==> src/rtl/dataover_event_tracker.sv <==
// Threshold-flag consumer: encodes over_100/over_200 into a 3-zone level and queues zone crossings.
// DATAOVER_EVT_DATA_EN: when defined, in_data is stored with each event; otherwise ev_data is tied to 0.
module dataover_event_tracker #(
  parameter int DATA_W = 32,
  parameter int TS_W   = 16,
  parameter int DEPTH  = 4
) (
  input  logic              clk,
  input  logic              rst_n,
  input  logic              in_valid,
  input  logic [DATA_W-1:0] in_data,
  input  logic              data_over_100,
  input  logic              data_over_200,
  output logic              ev_valid,
  input  logic              ev_ready,
  output logic [1:0]        ev_level,
  output logic              ev_rising,
  output logic [TS_W-1:0]   ev_ts,
  output logic [DATA_W-1:0] ev_data,
  output logic              overflow,
  output logic              flag_err,
  output logic [7:0]        drop_cnt,
  input  logic              clr_sticky
);
  localparam int AW = $clog2(DEPTH);

  typedef enum logic {S_INIT, S_TRACK} state_t;

  typedef struct packed {
    logic [1:0]        level;
    logic              rising;
    logic [TS_W-1:0]   ts;
`ifdef DATAOVER_EVT_DATA_EN
    logic [DATA_W-1:0] data;
`endif
  } ev_t;

  state_t          state, state_n;
  logic [1:0]      prev_zone, zone;
  logic            legal, smp_ok, smp_bad;
  logic            zone_ld, push, pop, drop;
  logic [TS_W-1:0] ts;
  logic [AW:0]     wr_ptr, rd_ptr;
  logic            empty, full;
  ev_t             mem [DEPTH];
  ev_t             wr_ev, head;

  // free-running timestamp
  always_ff @(posedge clk or negedge rst_n)
    if (!rst_n) ts <= '0;
    else        ts <= ts + 1'b1;

  // pair 10 (over_200 without over_100) is inconsistent and ignored
  assign legal   = !(data_over_200 && !data_over_100);
  assign zone    = data_over_200 ? 2'd2 : (data_over_100 ? 2'd1 : 2'd0);
  assign smp_ok  = in_valid && legal;
  assign smp_bad = in_valid && !legal;

  always_ff @(posedge clk or negedge rst_n)
    if (!rst_n) begin
      state     <= S_INIT;
      prev_zone <= '0;
    end else begin
      state <= state_n;
      if (zone_ld) prev_zone <= zone;
    end

  always_comb begin
    state_n = state;
    zone_ld = 1'b0;
    push    = 1'b0;
    case (state)
      S_INIT: if (smp_ok) begin
        zone_ld = 1'b1;
        state_n = S_TRACK;
      end
      S_TRACK: if (smp_ok && zone != prev_zone) begin
        zone_ld = 1'b1;
        push    = 1'b1;
      end
      default: state_n = S_INIT;
    endcase
  end

  assign empty = (wr_ptr == rd_ptr);
  assign full  = (wr_ptr[AW] != rd_ptr[AW]) && (wr_ptr[AW-1:0] == rd_ptr[AW-1:0]);
  assign pop   = !empty && ev_ready;
  // a same-cycle pop frees the slot, so a full buffer still accepts the push
  assign drop  = push && full && !pop;

  always_comb begin
    wr_ev        = '0;
    wr_ev.level  = zone;
    wr_ev.rising = (zone > prev_zone);
    wr_ev.ts     = ts;
`ifdef DATAOVER_EVT_DATA_EN
    wr_ev.data   = in_data;
`endif
  end

  always_ff @(posedge clk)
    if (push && !drop) mem[wr_ptr[AW-1:0]] <= wr_ev;

  always_ff @(posedge clk or negedge rst_n)
    if (!rst_n) begin
      wr_ptr <= '0;
      rd_ptr <= '0;
    end else begin
      if (push && !drop) wr_ptr <= wr_ptr + 1'b1;
      if (pop)           rd_ptr <= rd_ptr + 1'b1;
    end

  assign head      = mem[rd_ptr[AW-1:0]];
  assign ev_valid  = !empty;
  assign ev_level  = ev_valid ? head.level  : 2'd0;
  assign ev_rising = ev_valid ? head.rising : 1'b0;
  assign ev_ts     = ev_valid ? head.ts     : '0;
`ifdef DATAOVER_EVT_DATA_EN
  assign ev_data   = ev_valid ? head.data   : '0;
`else
  logic unused_in_data;
  assign unused_in_data = ^in_data;
  assign ev_data        = '0;
`endif

  // set conditions take priority over a same-cycle clear
  always_ff @(posedge clk or negedge rst_n)
    if (!rst_n) begin
      overflow <= 1'b0;
      flag_err <= 1'b0;
      drop_cnt <= '0;
    end else begin
      if (drop)            overflow <= 1'b1;
      else if (clr_sticky) overflow <= 1'b0;
      if (smp_bad)         flag_err <= 1'b1;
      else if (clr_sticky) flag_err <= 1'b0;
      if (drop)            drop_cnt <= clr_sticky ? 8'd1 : ((drop_cnt == 8'hFF) ? 8'hFF : drop_cnt + 8'd1);
      else if (clr_sticky) drop_cnt <= '0;
    end
endmodule

==> config.mk <==
export PLATFORM = asap7
export DESIGN_NAME = dataover_event_tracker
export DESIGN_NICKNAME = d
export VERILOG_FILES = /design/src/rtl/dataover_event_tracker.sv
export SDC_FILE = /design/constraint.sdc
export NUM_CORES = 1
export LEC_CHECK = 0
export BUFFER_PORTS_ARGS = -buffer_cell BUFx2_ASAP7_75t_R
export CAP_MARGIN = 40
export CELL_PAD_IN_SITES_DETAIL_PLACEMENT = 1
export CELL_PAD_IN_SITES_GLOBAL_PLACEMENT = 1
export CORE_AREA = 1 1 17.9 18.1
export CORNER = WC
export DETAILED_ROUTE_END_ITERATION = 6
export DIE_AREA = 0 0 18.9 19.1
export GPL_TIMING_DRIVEN = 0
export PLACE_DENSITY_LB_ADDON = 0.2
export SLEW_MARGIN = 5
export SYNTH_ARGS = -nofsm -noshare
export SYNTH_HDL_FRONTEND = slang
export SYNTH_SLANG_ARGS = --single-unit
==> constraint.sdc <==
# times in ps, capacitances in fF
create_clock -name clk -period 720 [get_ports clk]
set_clock_uncertainty 10 [all_clocks]
set_input_delay 108 -clock clk [delete_from_list [all_inputs] [get_ports clk]]
set_output_delay 108 -clock clk [all_outputs]
set_load 1 [all_outputs]
==> metrics.md, run 1 <==
| Metric | Value |
|---|---|
| RSZ-0062 raised after global routing | no |
| DR vias | 6,080 |
| Least-Margin Pin Slew | 108 ps |
| Vias/cell | 6.95 |
| Most used cell, CP | BUFx2 |
| DRT M2 WL | 887 µm |
| Seq/Total Area, Yosys | 42.0% |
| Power share of the sequential group | 39.2% |
| Io pins | 101 |
| # setup viols final | 0 |
| Largest net degree at the start of global routing | 36 |
| Fin. max-slew vios | 0 |
| Overall power | 701 µW |
| DR WL M4 | 118 µm |
| Leading cell types in the layout, fill and taps excluded | 122 x BUFx2, 82 x AND4x1, 78 x AOI21x1, 76 x DFFHQNx1, 59 x INVx1 |
| Row count | 63 |
| M3 wire len | 1010 µm |
| Total Routing Usage GR | 7.09% |
| Post-Layout Cell Count | 875 |
| Worst-skew pair later-pin latency | 102 ps |
| Fmax | 1600 MHz |
| Net Sw Frac | 37.3% |
| Worst Setup EP | ev_ts[14] |
| First-pass GRT wire length | 3190 µm |
| Worst Setup End Kind | output pin |
| HPWL after DPL | 1570 µm |
| Post-Route WL | 2100 µm |
| WL/cell | 2.39 µm |
| Final nets | 783 |
| Area of the mapped netlist | 84.4 µm² |
| Hold crit path type | primary input to asynchronous set/reset pin |
| Worst r2r src | ts[0] |
| CTS resizes | 0 |
| VDD IR max | 1.82 mV |
| Max stage delay on crit path | 93 ps |
| Tmin final | 623 ps |
| Psw | 261 µW |
| Reg2Reg Setup Slack | 139 ps |
| Synth cell types | 27 |
| Root Driver | BUFx4 |
| Worst slack at placement | 147 ps |
| Static leakage | 1.02 µW |
| Htree depth | 3 |
| Drt drc | 0 |
| Outcome | finished clean |
| Highest metal used | M5 |
| DR iter-0 viols | 94 |
| Max cap viols | 0 |
| Core Region | 287 µm² |
| Placed cells | 856 |
| Worst EP required | 602 ps |
| Clock sinks | 111 |
| Initial Utilization | 29.4% |
| Synth-to-layout area growth | 13.5% |
| FF-to-FF path depth | 6 |
| PortBufs | 34 |
| 1st-pass router iterations | 4 |
| Clock Power Share | 11.3% |
| Gate power share | 49.5% |
| CP max stage cell | DFFASRHQNx1 |
| Fin. Hold Viols | 0 |
| CP arrival | 505 ps |
| CP Class | flop to output pin |
| Share of post-route cells with drive strength above 1 | 31.9% |
| Max Fanout on Critical Path | 10 |
| Crit. Startpoint | rd_ptr[0] |
| CTS clk-pin slew, worst paths | 51 ps |
| Crit share post-route | 86.6% |
| Grt ovf | 0 |
| Vias in the first global route | 5,920 |
| Post-route setup slack | 96.7 ps |
| Rel. slew slack | 66.2% |
| Die Y | 19.1 µm |
| RePlAce Congestion | 0.554 |
| Synthesis-stage register bit count | 111 |
| Post-layout util | 33.4% |
| Mapped Cells | 631 |
| CP cell instances | BUFx2 > BUFx2 > BUFx2 > OA211x2 > OA21x2 > BUFx2 |
| CTS tree | done |
| Ant. Diodes | 0 |
| Ys Warns | 1 |
| Clock tree buffer depth | 2 |
| Post-route ant nets | 0 |
| Die X | 18.9 µm |
| Num CTS Buffers | 9 |
| Int Pwr | 439 µW |
| Syn Area/Cell | 0.134 µm² |
| Reg2reg end | ts[15] |
| Die area | 361 µm² |
| PwrDens | 7310 nW/µm² |
| Setup TNS | 0 ps |
| CP startpoint kind | flop |
| Commonest non-fill, non-tap cell in the layout | BUFx2 |
==> worst max-delay path, delay by kind of cell, from the launching register on <==
kind	cells	cell delay (ps)
buffers and inverters	4	209
DFF	1	93
AOI/OAI and AO/OA	2	100
==> flip-flops by register name, indices dropped and copies added, names as in the netlist <==
signal / flops
ts: 16
wr_ptr: 3
rd_ptr: 3
drop_cnt: 8
overflow: 1
flag_err: 1
mem: 76
prev_zone: 2
state: 1
==> cell type report <==
class,instances,area (µm²)
Buffer,94,6.95
Sequential cell,111,35.4
Clock inverter,4,0.656
Tap cell,126,3.67
Timing Repair Buffer,37,2.93
Multi-Input combinational cell,365,39.3
Inverter,59,2.58
Fill cell,1637,191
Tie cell,67,2.93
Clock buffer,12,1.33
==> cell usage after synthesis <==
library cell	count	area, µm²
BUFx2	87	6.34
AND4x1	82	8.37
AOI21x1	78	9.10
DFFHQNx1	76	22.2
INVx1	59	2.58
NAND2x1	43	3.76
OA211x2	38	4.43
DFFASRHQNx1	35	13.3
OA21x2	22	2.25
XOR2x2	14	2.25
AO21x1	12	1.05
OR4x1	10	1.02
AND3x1	9	0.787
NOR2x1	9	0.787
OR5x1	9	1.05
OAI21x1	8	0.933
OR3x1	8	0.700
AND2x2	7	0.612
BUFx3	7	0.612
XNOR2x2	7	1.12
OR2x2	4	0.350
AO22x1	2	0.262
AO32x1	1	0.117
AOI211x1	1	0.175
AOI221x1	1	0.204
TIEHIx1	1	0.0437
TIELOx1	1	0.0437
==> layer usage <==
metal	vias to the layer above	track usage [%]
M3	247	14.3
M2	3428	16.4
M5	0	2.35
M7	-	0
M6	0	0
M4	69	1.39
M1	2336	-
==> worst min-delay path by stage <==
stage / from / to / slack, ps / depth (start not counted)
floorplan: ts[0] / ts[0] / 58 / 0
global placement: ts[0] / ts[0] / 60 / 0
detailed placement: ts[0] / ts[0] / 61 / 0
CTS: data_over_100 / prev_zone[1] / 27 / 3
global route: rst_n / ts[7] / 4 / 2
finish: rst_n / ts[7] / 10 / 2
==> timing repair <==
item                      CTS  global route
setup buffers               0             0
hold endpoints to repair    0             7
hold buffers                0             1
==> metrics by stage <==
stage / hold slack (ps) / instance area (µm²)
floorplan: 57.6 / 87.2
global route: 3.94 / 95.8
detailed placement: 61.2 / 93.4
CTS: 27.0 / 95.4
finish: 10.2 / 95.8
global placement: 60.3 / 93.4
==> power groups by stage <==
| stage | registers [µW] | logic, µW | clock network [µW] |
|---|---|---|---|
| after global placement | 281 | 346 | 0 |
| after global routing | 279 | 368 | 85.2 |
| final | 275 | 347 | 79.4 |
| after floorplan | 277 | 267 | 0 |
| after detailed placement | 282 | 350 | 0 |
| after CTS | 276 | 351 | 80.8 |
==> logic make-up after synthesis <==
logic type	after synthesis	synth area share [%]
compound gates	163	21.9
buf+inv	153	11.3
flops	111	42.0
xor+xnor	21	3.99
other cells	2	0.104
simple gates	181	20.7
No activity file was read; power rests on OpenSTA's default activity.
==> inputs of run 2 (changes only) <==
- CELL_PAD_IN_SITES_DETAIL_PLACEMENT: 1 -> 2
- CELL_PAD_IN_SITES_GLOBAL_PLACEMENT: 1 -> 2
- CORE_AREA: 1 1 17.9 18.1 -> 1 1 17.6 17.8
- DIE_AREA: 0 0 18.9 19.1 -> 0 0 18.6 18.8
- SLEW_MARGIN: 5 -> unset
==> metrics.md, run 2 (synthesis results as in run 1) <==
| Metric | Value |
|---|---|
| Synth-to-layout area growth | 13.5% (about the same) |
| Drt drc | 0 (unchanged) |
| Final nets | 780 (-0.38%) |
| CTS tree | done |
| Commonest non-fill, non-tap cell in the layout | BUFx2 |
| Overall power | 719 µW (+2.7%) |
| WHS Path Cells | 3 |
| WL/cell | 2.54 µm (+6.1%) |
| Worst-skew pair later-pin latency | 103 ps (about the same) |
| Htree depth | 3 (unchanged) |
| RePlAce Congestion | 0.558 (+0.72%) |
| DR vias | 6,120 (+0.66%) |
| Fin. max-slew vios | 0 (unchanged) |
| Core Region | 272 µm² (-5.0%) |
| FF-to-FF path depth | 6 (unchanged) |
| Final instance area | 95.7 µm² (about the same) |
| PortBufs | 34 (unchanged) |
| Root Driver | BUFx4 |
| Total Routing Usage GR | 7.82% (+0.73 points) |
| Grt ovf | 0 (unchanged) |
| Multi-input logic area | 39.3 µm² (unchanged) |
| Total setup buffers inserted after CTS | 0 (unchanged) |
| Storage element area | 35.4 µm² (unchanged) |
| Die X | 18.6 µm (-1.6%) |
| DR iter-0 viols | 124 (+32%) |
| CTS clk-pin slew, worst paths | 51 ps (about the same) |
| Initial Utilization | 31.0% (+1.6 points) |
| CTS resizes | 0 (unchanged) |
| Ant. Diodes | 0 (unchanged) |
| Die Y | 18.8 µm (-1.6%) |
| CTS Hold Bufs | 0 (unchanged) |
| Crit share post-route | 87.0% (+0.40 points) |
| Post-Route WL | 2210 µm (+5.3%) |
| Vias in the first global route | 6,013 (+1.6%) |
| HPWL after DPL | 1650 µm (+5.3%) |
| Clock sinks | 111 (unchanged) |
| VDD IR max | 2.69 mV (+47%) |
| Post-route ant nets | 0 (unchanged) |
| Max Fanout on Critical Path | 10 (unchanged) |
| Worst Setup End Kind | output pin |
| CP max stage cell | DFFASRHQNx1 |
| Leading cell types in the layout, fill and taps excluded | 121 x BUFx2, 82 x AND4x1, 78 x AOI21x1, 76 x DFFHQNx1, 59 x INVx1 |
| Outcome | finished clean |
| CP cell instances | BUFx2 > BUFx2 > BUFx2 > OA211x2 > OA21x2 > BUFx2 |
| Row count | 61 (-3.2%) |
| Max reg flops | 76 (unchanged) |
| Placed Area | 93.3 µm² (-0.12%) |
| Share of post-route cells with drive strength above 1 | 31.6% (-0.27 points) |
| Most used cell, CP | BUFx2 |
| Least-Margin Pin Slew | 274 ps (+166 ps) |
| Setup TNS | 0 ps (unchanged) |
| CP arrival | 508 ps (+3 ps) |
| 1st-pass router iterations | 3 (-1) |
| CP startpoint kind | flop |
| PwrDens | 7510 nW/µm² (+2.7%) |
| RSZ-0062 raised after global routing | no |
| Num CTS Buffers | 9 (unchanged) |
| Rel. slew slack | 14.4% (-52 points) |
| Largest net degree at the start of global routing | 36 (unchanged) |
| Max stage delay on crit path | 94 ps (about the same) |
| Die area | 350 µm² (-3.1%) |
| Clock tree buffer depth | 2 (unchanged) |
| Hold crit path type | primary input to flop |
| Fin. Hold Viols | 0 (unchanged) |
| Fill cells | 1,589 (-2.9%) |
| Io pins | 101 (unchanged) |
| Vias/cell | 7.05 (+1.5%) |
| CP Class | flop to output pin |
| Static leakage | 1.03 µW (+0.39%) |
| Tmin final | 626 ps (+2.91 ps) |
| Fmax | 1600 MHz (-0.46%) |
| Max cap viols | 0 (unchanged) |
| Worst EP required | 602 ps (about the same) |
| First-pass GRT wire length | 3350 µm (+5.0%) |
| # setup viols final | 0 (unchanged) |
run 2: cell types whose count changed in the layout (fill, tap and decap cells not counted), sizes merged:
cell	change
BUF	-3
run 2: routing by layer:
metal	up-vias	GRT usage, %	wire, µm
M1	2330	-	-
M2	3537	17.7	927
M3	205	16.8	1120
M4	48	1.73	109
M5	0	1.72	46
M6	0	0	0
M7	-	0	0
run 2: critical path, delay by kind of cell, from the launching register on:
| family | cells | cell delay (ps) |
|---|---|---|
| flip-flops | 1 | 94 |
| buffers and inverters | 4 | 209 |
| AO/OA/AOI/OAI | 2 | 99 |
run 2: path summary, 6_finish.rpt:
| check | startpoint | slack [ps] | end |
|---|---|---|---|
| max reg2reg | ts[0] | 141 | ts[15] |
| max in group asynchronous | rst_n | 592 | ts[10] |
| max | rd_ptr[0] | 94 | ev_level[0] |
| min reg2reg | ts[0] | 61 | ts[0] |
| min | data_over_100 | 27 | prev_zone[1] |
| min in group asynchronous | rst_n | 40 | ts[5] |
run 2: where the power goes:
group | total [µW] | switching (µW) | internal, µW
Combinational | 350 | 171 | 178
Clock | 95.0 | 50.9 | 44.1
Sequential | 275 | 42.9 | 231
Total | 719 | 265 | 454
run 2: area by class of cell:
| cell class | count | area share [%] |
|---|---|---|
| flip-flops and latches | 111 | 37.0 |
| plain buffers | 94 | 7.26 |
| repair buffers | 34 | 2.59 |
| clock buffers | 12 | 2.00 |
| inverters | 59 | 2.70 |
| multi-input cells | 365 | 41.1 |
| clock inverters | 4 | 0.594 |
| tie cells | 67 | 3.06 |
| well taps | 122 | 3.72 |
run 2: through the flow:
step                setup slack, ps  std cells  hold WS (ps)  utilization, %
global route                   72.8        868          23.8            35.2
finish                         93.8        868          26.8            35.2
CTS                            85.9        868          24.7            35.2
global placement                149        852          60.5            34.3
detailed placement              144        852          60.9            34.3
floorplan                       192        696          57.6               -
